### config.mk
export PLATFORM = asap7
export DESIGN_NAME = serial_subtractor_flat
export DESIGN_NICKNAME = d
export VERILOG_FILES = /design/src/rtl/serial_subtractor_if.sv /design/src/rtl/serial_subtractor.sv /design/src/flat_wrapper.sv
export SDC_FILE = /design/constraint.sdc
export NUM_CORES = 1
export LEC_CHECK = 0
export ABC_AREA = 1
export BUFFER_PORTS_ARGS = -buffer_cell BUFx2_ASAP7_75t_R
export CORE_MARGIN = 3
export CORE_UTILIZATION = 40
export CORNER = BC
export CTS_CLUSTER_SIZE = 40
export DETAILED_ROUTE_END_ITERATION = 12
export GPL_ROUTABILITY_DRIVEN = 0
export GPL_TIMING_DRIVEN = 1
export PLACE_DENSITY = 0.7
export SETUP_SLACK_MARGIN = 20.0
export SLEW_MARGIN = 25
export SYNTH_ARGS = -nofsm -noshare
export SYNTH_HDL_FRONTEND = slang
export SYNTH_SLANG_ARGS = --single-unit
### constraint.sdc
# times in ps, capacitances in fF
create_clock -name clk -period 210 [get_ports clk]
set_input_delay 10.5 -clock clk [delete_from_list [all_inputs] [get_ports clk]]
set_output_delay 10.5 -clock clk [all_outputs]
set_load 2 [all_outputs]
### src/rtl/serial_subtractor_if.sv
// Start/done handshake bundle for the bit-serial subtractor.
// The requester drives start and the operands; the subtractor answers
// with ready, the done pulse and the registered result fields.
interface serial_subtractor_if #(
  parameter int WIDTH = 8
);
  logic             start;
  logic [WIDTH-1:0] a;
  logic [WIDTH-1:0] b;
  logic             bin;
  logic             ready;
  logic             done;
  logic [WIDTH-1:0] diff;
  logic             bout;
  logic             ovf;

  modport master (
    output start, a, b, bin,
    input  ready, done, diff, bout, ovf
  );

  modport slave (
    input  start, a, b, bin,
    output ready, done, diff, bout, ovf
  );
endinterface

### src/rtl/serial_subtractor.sv
// Bit-serial subtractor: diff = a - b - bin, one bit per clock, LSB first.
// A single full-subtractor cell works on the low bits of the operand shift
// registers while the borrow is carried between cycles in a flop. The result
// registers change only on the edge that finishes the MSB, so a finished
// result stays visible through IDLE and the whole of the next operation.
module serial_subtractor #(
  parameter int WIDTH = 8
) (
  input logic              clk,
  input logic              rst,
  serial_subtractor_if.slave bus
);

  localparam int CW = (WIDTH > 1) ? $clog2(WIDTH) : 1;

  localparam logic [1:0] IDLE  = 2'd0;
  localparam logic [1:0] SHIFT = 2'd1;
  localparam logic [1:0] DONE  = 2'd2;

  localparam logic [CW-1:0] LAST_BIT = CW'(WIDTH - 1);

  logic [1:0]       state_q, state_d;
  logic [WIDTH-1:0] a_sh_q, a_sh_d;
  logic [WIDTH-1:0] b_sh_q, b_sh_d;
  logic [WIDTH-1:0] diff_sh_q, diff_sh_d;
  logic             br_q, br_d;
  logic [CW-1:0]    cnt_q, cnt_d;
  logic [WIDTH-1:0] diff_q, diff_d;
  logic             bout_q, bout_d;
  logic             ovf_q, ovf_d;

  logic a_bit;
  logic b_bit;
  logic d_bit;
  logic br_next;

  // Full-subtractor cell on the current operand bits and the running borrow.
  always_comb begin
    a_bit   = a_sh_q[0];
    b_bit   = b_sh_q[0];
    d_bit   = a_bit ^ b_bit ^ br_q;
    br_next = (~a_bit & b_bit) | (~a_bit & br_q) | (b_bit & br_q);
  end

  // Sequencing: load on an accepted start, shift WIDTH bits, publish, then
  // spend one cycle in DONE so the done pulse is exactly one cycle wide.
  always_comb begin
    state_d   = state_q;
    a_sh_d    = a_sh_q;
    b_sh_d    = b_sh_q;
    diff_sh_d = diff_sh_q;
    br_d      = br_q;
    cnt_d     = cnt_q;
    diff_d    = diff_q;
    bout_d    = bout_q;
    ovf_d     = ovf_q;

    case (state_q)
      IDLE: begin
        if (bus.start) begin
          a_sh_d  = bus.a;
          b_sh_d  = bus.b;
          br_d    = bus.bin;
          cnt_d   = '0;
          state_d = SHIFT;
        end
      end

      SHIFT: begin
        a_sh_d    = a_sh_q >> 1;
        b_sh_d    = b_sh_q >> 1;
        diff_sh_d = {d_bit, {(WIDTH-1){1'b0}}} | (diff_sh_q >> 1);
        br_d      = br_next;
        cnt_d     = cnt_q + CW'(1);
        if (cnt_q == LAST_BIT) begin
          diff_d  = diff_sh_d;
          bout_d  = br_next;
          ovf_d   = br_q ^ br_next;
          cnt_d   = '0;
          state_d = DONE;
        end
      end

      DONE: begin
        state_d = IDLE;
      end

      default: begin
        state_d = IDLE;
      end
    endcase
  end

  // State and datapath registers; reset aborts any operation in flight.
  always_ff @(posedge clk) begin
    if (rst) begin
      state_q   <= IDLE;
      a_sh_q    <= '0;
      b_sh_q    <= '0;
      diff_sh_q <= '0;
      br_q      <= 1'b0;
      cnt_q     <= '0;
      diff_q    <= '0;
      bout_q    <= 1'b0;
      ovf_q     <= 1'b0;
    end else begin
      state_q   <= state_d;
      a_sh_q    <= a_sh_d;
      b_sh_q    <= b_sh_d;
      diff_sh_q <= diff_sh_d;
      br_q      <= br_d;
      cnt_q     <= cnt_d;
      diff_q    <= diff_d;
      bout_q    <= bout_d;
      ovf_q     <= ovf_d;
    end
  end

  assign bus.ready = (state_q == IDLE);
  assign bus.done  = (state_q == DONE);
  assign bus.diff  = diff_q;
  assign bus.bout  = bout_q;
  assign bus.ovf   = ovf_q;

endmodule

### src/flat_wrapper.sv
// flat-port wrapper written by rule: the top's interface ports become plain ports
module serial_subtractor_flat 
#(
  parameter int WIDTH = 8
)
  (clk, rst, bus_start, bus_a, bus_b, bus_bin, bus_ready, bus_done, bus_diff, bus_bout, bus_ovf);
  serial_subtractor_if #(.WIDTH(WIDTH)) bus_i ();
  input logic clk;
  input logic rst;
  input wire logic [$bits(bus_i.start)-1:0] bus_start;
  input wire logic [$bits(bus_i.a)-1:0] bus_a;
  input wire logic [$bits(bus_i.b)-1:0] bus_b;
  input wire logic [$bits(bus_i.bin)-1:0] bus_bin;
  output wire logic [$bits(bus_i.ready)-1:0] bus_ready;
  output wire logic [$bits(bus_i.done)-1:0] bus_done;
  output wire logic [$bits(bus_i.diff)-1:0] bus_diff;
  output wire logic [$bits(bus_i.bout)-1:0] bus_bout;
  output wire logic [$bits(bus_i.ovf)-1:0] bus_ovf;
  assign bus_i.start = bus_start;
  assign bus_i.a = bus_a;
  assign bus_i.b = bus_b;
  assign bus_i.bin = bus_bin;
  assign bus_ready = bus_i.ready;
  assign bus_done = bus_i.done;
  assign bus_diff = bus_i.diff;
  assign bus_bout = bus_i.bout;
  assign bus_ovf = bus_i.ovf;
  serial_subtractor #(.WIDTH(WIDTH)) u_core (.clk(clk), .rst(rst), .bus(bus_i));
endmodule
==> flow_metrics.tcl, run 1 <==
set metrics [dict create \
    grt_pass1_vias 1921 \
    antenna_left 0 \
    final_cells 368 \
    r2r_setup_slack_ps 29 \
    fmax_mhz 5530 \
    cp.arrival_ps 212 \
    wl_m3_um 240 \
    period_share 0.861 \
    root_buffer "BUFx2" \
    layout.nets 326 \
    syn_inst 248 \
    yosysUniqueCellTypes 23 \
    fillers 376 \
    coreArea_sq_um 73.2 \
    startpoint_type "register" \
    crit_type "register to register" \
    synth_nets 269 \
    required_ps 241 \
    cap_violations 0 \
    clock_skew_ps 3.30 \
    gr-usage-all-layers 0.0302 \
    synth.cell_area_sq_um 31.0 \
    portBuffers 31 \
    wl_m4_um 34 \
    final_max_slew_viol_count 0 \
    grt_pass1_wl_um 864 \
    wirelength_um 522 \
    via_per_inst 5.43 \
    crit_fanout 19 \
    grt_setup_unrepaired "false" \
    fin_setup_tns_ps 0 \
    dpl.hpwl_um 399 \
    cts_tree "done" \
    worstMarginPinSlew_ps 95.4 \
    die_w_um 14.8 \
    dr.pass1.iters 3 \
    h-tree-depth 2 \
    die_h_um 14.8 \
    layout_common_cells "BUFx2, INVx1, DFFHQNx1" \
    hold_depth 4 \
    r2r_end "u_core.b_sh_q[6]" \
    fin_crit_ps 181 \
    area_delta_synth_final_pct 19.2 \
    drtIter0Drc 34 \
    worstReg2RegStart "u_core.state_q[0]" \
    vdd_drop_max_v 0.00353 \
    num_vias 1998 \
    clk_latency_ps 39 \
    reg2reg_depth 5 \
    ioPinCount 32 \
    outcome "completed" \
    die_area_sq_um 219 \
    grt-ovfl-total 0 \
    dp.cells 336 \
    numClockSinks 39 \
    avgSynthCellArea_sq_um 0.125 \
    drive_gt1_frac 0.268 \
    ys_seq_area_frac 0.367 \
    yosysWarnings 1 \
    diodes 0 \
    powerDensity_mw_per_mm2 16900 \
    final_common_cell "BUFx2" \
    cp-end-kind "register" \
    wl_m2_um 209 \
    cts_made_buffers 5 \
    start_util 0.424 \
    hp-class "input port to register" \
    grt_max_degree 27 \
    fin_hold_ws_ps 4.28 \
    slew_headroom 0.702 \
    hold_viol_final 0 \
    hold_start "bus_start" \
    rows 31 \
    setup_viol 0 \
    cellLeakagePower_nw 19.7 \
    drc 0 \
    avgRoutedWirePerCell_um 1.42 \
    clock_path_buffers 2 \
    cts.clk_slew.worst_paths_ps 28 \
    min_to "u_core.a_sh_q[7]" \
    synth-seq-cells 39 \
]
[per-stage QoR]
| step | util | total power [W] | worst slack [ps] | cell area (sq um) |
|---|---|---|---|---|
| 2_1_floorplan | - | 0.000437 | 51.7 | 31.0 |
| 3_3_place_gp | 0.468 | 0.000448 | 16.1 | 34.2 |
| 3_5_place_dp | 0.468 | 0.000449 | 14.3 | 34.2 |
| 4_1_cts | 0.498 | 0.000625 | 29.4 | 36.5 |
| 5_1_grt | 0.505 | 0.000646 | 25.3 | 37.0 |
| 6_report | 0.505 | 0.000626 | 29.2 | 37.0 |
[worst max-delay path, cell delays in order (launching register included)]
cell	delay, ps
DFFHQNx1	60
INVx5	26
OAI21x1	13
BUFx3	28
AO21x2	28
NOR2x2	7
[flip-flops by register name, summed over array words and instances (netlist names)]
name	flops
u_core.a_sh_q	8
u_core.b_sh_q	8
u_core.bus.diff	8
u_core.diff_sh_q	7
u_core.cnt_q	3
u_core.state_q	2
u_core.br_q	1
u_core.bus.bout	1
u_core.bus.ovf	1
[kinds of logic after synthesis]
group / Yosys count / synth area share
AOI/OAI and AO/OA: 70 / 0.276
and+or+nand+nor: 70 / 0.217
buffers and inverters: 67 / 0.129
DFF: 39 / 0.367
xor gates and xnor gates: 1 / 0.00517
adders and majority gates: 1 / 0.00658
[what timing repair did]
item	CTS	global route
setup buffers	0	5
endpoints found under the hold margin	17	0
gates resized for setup	1	0
hold buffers	19	0
pin swaps	0	1
setup endpoints to repair	6	1
[cell type report]
class,instances,area (sq um),area share
multi-input cells,142,15.7,0.425
repair buffers,64,4.93,0.133
well taps,62,1.81,0.0489
flip-flops and latches,39,11.4,0.308
inverters,53,2.38,0.0643
clock buffers,7,0.714,0.0193
clock inverters,1,0.0729,0.00197
[power by group]
group	internal, W	switching (W)
Sequential	0.000300	0.0000132
Combinational	0.0000590	0.0000779
Clock	0.0000785	0.0000974
Total	0.000438	0.000188
[cell usage after synthesis]
library cell / count / area (sq um)
NOR3x1: 1 / 0.160
XOR2x2: 1 / 0.160
NOR2x2: 3 / 0.437
FAx1: 1 / 0.204
BUFx6f: 4 / 0.583
NAND2x1: 21 / 1.84
DFFHQNx1: 39 / 11.4
INVx5: 1 / 0.102
OAI21x1: 12 / 1.40
NOR2x1: 33 / 2.89
AO21x2: 2 / 0.204
BUFx12f: 1 / 0.262
AO21x1: 15 / 1.31
INVx1: 52 / 2.27
AND3x1: 7 / 0.612
BUFx2: 5 / 0.365
AOI211x1: 15 / 2.62
AOI21x1: 25 / 2.92
BUFx4f: 2 / 0.233
BUFx3: 2 / 0.175
NAND3x1: 4 / 0.642
NAND2x2: 1 / 0.146
OA21x2: 1 / 0.102
[how the worst max path moves through the flow]
stage	startpoint	slack [ps]	endpoint
2_1_floorplan	u_core.state_q[0]	52	u_core.b_sh_q[5]
3_3_place_gp	u_core.state_q[0]	16	u_core.bus.diff[7]
3_5_place_dp	u_core.state_q[0]	14	u_core.bus.diff[4]
4_1_cts	u_core.state_q[0]	29	u_core.bus.diff[4]
5_1_grt	u_core.state_q[0]	25	u_core.b_sh_q[6]
6_report	u_core.state_q[0]	29	u_core.b_sh_q[6]
[routing by layer]
layer  track usage  share of wire  up-vias
M3          0.0556           0.46       58
M6               0              0        0
M1               -              -      885
M7               0              0        -
M5          0.0156          0.071        0
M2          0.0650           0.40     1024
M4          0.0112          0.065       31
(Power assumes the default switching activity.)
==> inputs of run 2 (changes only) <==
CORE_UTILIZATION = 50   (was 40)
PLACE_DENSITY = 0.81   (was 0.7)
==> run 2 against run 1 <==
Compared with the run above:
- first-iteration DRC count grew 47%
- sequential share of layout area grew 0.63 points
- die area shrank 12%
- routed wire length grew 3.4%
- via count grew 1.1%
- power shrank 0.88%
- count of clock-buffer cells in the layout is the same
- clock power is essentially flat
- global-route usage grew 0.54 points
- largest power group unchanged
==> flow_metrics.tcl, run 2 (synthesis gave the netlist of run 1 again) <==
set metrics [dict create \
    fin_hold_ws_ps 5.83 \
    num_vias 2019 \
    crit_type "register to output pin" \
    setup_viol 0 \
    clk_latency_ps 39 \
    clock_path_buffers 2 \
    grt_setup_unrepaired "false" \
    cts_made_buffers 5 \
    hold_start "bus_b[2]" \
    start_util 0.524 \
    clock_skew_ps 3.38 \
    grt_pass1_vias 1967 \
    gr-usage-all-layers 0.0356 \
    area_delta_synth_final_pct 17.0 \
    ff_latch_area_sq_um 11.4 \
    fmax_mhz 5630 \
    layout_setup_ws_ps 32.5 \
    crit_fanout 17 \
    fin_crit_ps 178 \
    cp-end-kind "output pin" \
    worstMarginPinSlew_ps 94.2 \
    drc 0 \
    layout_common_cells "BUFx2, INVx1, DFFHQNx1" \
    worstSetupStartpoint "u_core.state_q[1]" \
    die_h_um 13.9 \
    utilization 0.613 \
    via_per_inst 5.66 \
    cellLeakagePower_nw 19.1 \
    ioPinCount 32 \
    place_ws_ps 30.1 \
    drtIter0Drc 50 \
    outcome "completed" \
    grt_pass1_wl_um 908 \
    die_area_sq_um 193 \
    cts_tree "done" \
    h-tree-depth 2 \
    powerDensity_mw_per_mm2 17100 \
    hp-class "input port to register" \
    rows 28 \
    dpl.hpwl_um 410 \
    numClockSinks 39 \
    cap_violations 0 \
    drive_gt1_frac 0.256 \
    avgRoutedWirePerCell_um 1.51 \
    multi_input_area_sq_um 15.6 \
    root_buffer "BUFx2" \
    startpoint_type "register" \
    slew_headroom 0.706 \
    grt-ovfl-total 0 \
    antenna_left 0 \
    hold_viol_final 0 \
    fin_setup_tns_ps 0 \
    wirelength_um 540 \
    fillers 307 \
    worstReg2RegStart "u_core.state_q[0]" \
    coreArea_sq_um 59.2 \
    final_max_slew_viol_count 0 \
    period_share 0.845 \
    die_w_um 13.9 \
    layout.nets 321 \
    cp.arrival_ps 167 \
    required_ps 200 \
    cts.clk_slew.worst_paths_ps 26 \
    portBuffers 31 \
    grt_max_degree 23 \
    diodes 0 \
    vdd_drop_max_v 0.00448 \
    dr.pass1.iters 4 \
    final_common_cell "BUFx2" \
]
## run 2: final timing paths
kind	end	slack, ps	depth (start not counted)
setup / recovery	bus_ready	32	4
setup reg to reg	u_core.b_sh_q[5]	35	5
hold / removal	u_core.b_sh_q[2]	6	6
hold reg to reg	u_core.diff_sh_q[6]	42	1
## run 2: routing by layer
metal  GRT usage  share of wire  vias to the layer above  routed length, um
M4        0.0112          0.065                       32                 35
M7             0              0                        -                  0
M3        0.0630           0.45                       71                244
M2        0.0804           0.41                     1041                221
M1             -              -                      875                  -
M6             0              0                        0                  0
M5        0.0198          0.072                        0                 39
## run 2: worst max-delay path, stage by stage (launching register included)
cell      delay [ps]
DFFHQNx1          56
BUFx4f            33
NAND2x1           13
INVx1              8
BUFx2             16
## run 2: per-stage QoR
stage,total power [W],cell area [sq um],cells
after detailed placement,0.000450,34.0,329
after global routing,0.000641,36.3,357
after CTS,0.000624,36.2,357
final,0.000621,36.3,357
after floorplan,0.000437,31.0,248
after global placement,0.000449,34.0,329
## run 2: cell type report
type,instances,area share
Clock buffer,7,0.0197
Timing Repair Buffer,59,0.123
Clock inverter,1,0.00201
Multi-Input combinational cell,142,0.431
Sequential cell,39,0.314
Tap cell,56,0.0450
Inverter,53,0.0655
## run 2: power breakdown
part           switching [W]  leakage [nW]  internal, W
Combinational      0.0000777          12.1    0.0000554
Clock              0.0000952         0.582    0.0000784
Sequential         0.0000134          6.37     0.000301
## run 2: timing repair
action / in CTS / in global routing
gates resized for setup: 0 / 2
hold buffers: 20 / 0
setup buffers: 0 / 0
endpoints found under the setup margin: 0 / 2
hold endpoints to repair: 17 / 0
==> inputs of run 3 (changes only) <==
clock period = 180 ps   (was 210 ps; I/O delays follow)
==> run 3 against run 2 <==
Compared with the run above:
- non-clock buffer count rose by 8
- count of clock-buffer cells in the layout unchanged
- cell area is 3.1% higher
- sequential share of layout area shrank 0.92 points
- register-to-register slack worse by 12 ps
- worst hold slack worse by 1.5 ps
- critical path depth is 1 higher
- via count is 3.1% higher
- cell count is 2.2% higher
- critical endpoint is now u_core.b_sh_q[6]
- largest cell class unchanged
==> flow_metrics.tcl, run 3 (synthesis gave the netlist of run 1 again) <==
set metrics [dict create \
    crit_fanout 13 \
    via_per_inst 5.70 \
    drtIter0Drc 61 \
    hold_viol_final 0 \
    die_w_um 13.9 \
    multi_input_area_sq_um 15.7 \
    layout.nets 329 \
    wl_m3_um 246 \
    clk_latency_ps 40 \
    start_util 0.524 \
    slew_headroom 0.703 \
    portBuffers 31 \
    outcome "completed" \
    avgRoutedWirePerCell_um 1.49 \
    fin_setup_tns_ps 0 \
    powerDensity_mw_per_mm2 19600 \
    wirelength_um 545 \
    die_h_um 13.9 \
    vdd_drop_max_v 0.00472 \
    gr-usage-all-layers 0.0351 \
    clock_skew_ps 3.48 \
    h-tree-depth 2 \
    num_vias 2081 \
    antenna_left 0 \
    hp-class "input port to register" \
    fmax_mhz 6370 \
    ioPinCount 32 \
    setup_viol 0 \
    cellLeakagePower_nw 20.5 \
    startpoint_type "register" \
    root_buffer "BUFx2" \
    clock_path_buffers 2 \
    r2r_setup_slack_ps 23 \
    final_common_cell "BUFx2" \
    worstMarginPinSlew_ps 95.0 \
    grt_setup_unrepaired "true" \
    grt_pass1_wl_um 904 \
    cp-end-kind "register" \
    diodes 0 \
    required_ps 211 \
    drive_gt1_frac 0.282 \
    grt-ovfl-total 0 \
    crit_type "register to register" \
    period_share 0.872 \
    cap_violations 0 \
    layout_common_cells "BUFx2, INVx1, DFFHQNx1" \
    drc 0 \
    fin_crit_ps 157 \
    coreArea_sq_um 59.2 \
    ff_latch_area_sq_um 11.4 \
    rows 28 \
    area_delta_synth_final_pct 20.6 \
    grt_pass1_vias 1996 \
    cts.clk_slew.worst_paths_ps 26 \
    cp.arrival_ps 188 \
    cts_made_buffers 5 \
    wl_m2_um 229 \
    cts_tree "done" \
    final_max_slew_viol_count 0 \
    dpl.hpwl_um 412 \
    fillers 297 \
    finalPower_w 0.000735 \
    grt_max_degree 27 \
    wl_m4_um 31 \
    die_area_sq_um 193 \
    numClockSinks 39 \
    dr.pass1.iters 4 \
]
run 3: report_power, final:
part / internal (W) / switching (W) / total [W]
Combinational: 0.0000731 / 0.0000942 / 0.000167
Sequential: 0.000351 / 0.0000148 / 0.000365
Clock: 0.0000916 / 0.000110 / 0.000202
run 3: through the flow:
| stage | utilization | hold slack (ps) | cell area, sq um | std cells | worst slack, ps |
|---|---|---|---|---|---|
| CTS | 0.624 | 4.54 | 36.9 | 361 | 20.0 |
| global route | 0.632 | 4.53 | 37.4 | 365 | 17.1 |
| floorplan | - | 13.8 | 31.0 | 248 | 21.7 |
| detailed placement | 0.579 | 27.0 | 34.3 | 331 | 5.93 |
| global placement | 0.579 | 27.3 | 34.3 | 331 | 9.94 |
| finish | 0.632 | 4.29 | 37.4 | 365 | 23.0 |
run 3: cell type report:
cell class / instances / area share
Clock inverter: 1 / 0.00195
Timing Repair Buffer: 67 / 0.147
Clock buffer: 7 / 0.0191
Inverter: 53 / 0.0635
Tap cell: 56 / 0.0436
Multi-Input combinational cell: 142 / 0.420
Sequential cell: 39 / 0.305
run 3: path summary, 6_finish.rpt:
path,startpoint,endpoint,cells after the start
setup / recovery,u_core.state_q[0],u_core.b_sh_q[6],5
hold / removal,bus_a[4],u_core.a_sh_q[4],6
hold reg to reg,u_core.diff_sh_q[7],u_core.diff_sh_q[6],1
setup reg to reg,u_core.state_q[0],u_core.b_sh_q[6],5
run 3: worst max-delay path: stages, from the launching register on:
cell      delay [ps]
DFFHQNx2          52
BUFx3             21
NOR2x2            19
BUFx6f            23
AOI211x1          21
NOR2x2             9
run 3: repair_timing:
action / in CTS / in global routing
endpoints found under the setup margin: 17 / 13
pin swaps: 0 / 1
endpoints found under the hold margin: 17 / 0
setup buffers: 3 / 4
hold buffers: 19 / 0
gates resized for setup: 7 / 2
run 3: per-layer routing:
| layer | global-route usage | part of all wire |
|---|---|---|
| M2 | 0.0785 | 0.42 |
| M4 | 0.0110 | 0.057 |
| M6 | 0 | 0 |
| M5 | 0.0198 | 0.068 |
| M3 | 0.0626 | 0.45 |
| M7 | 0 | 0 |
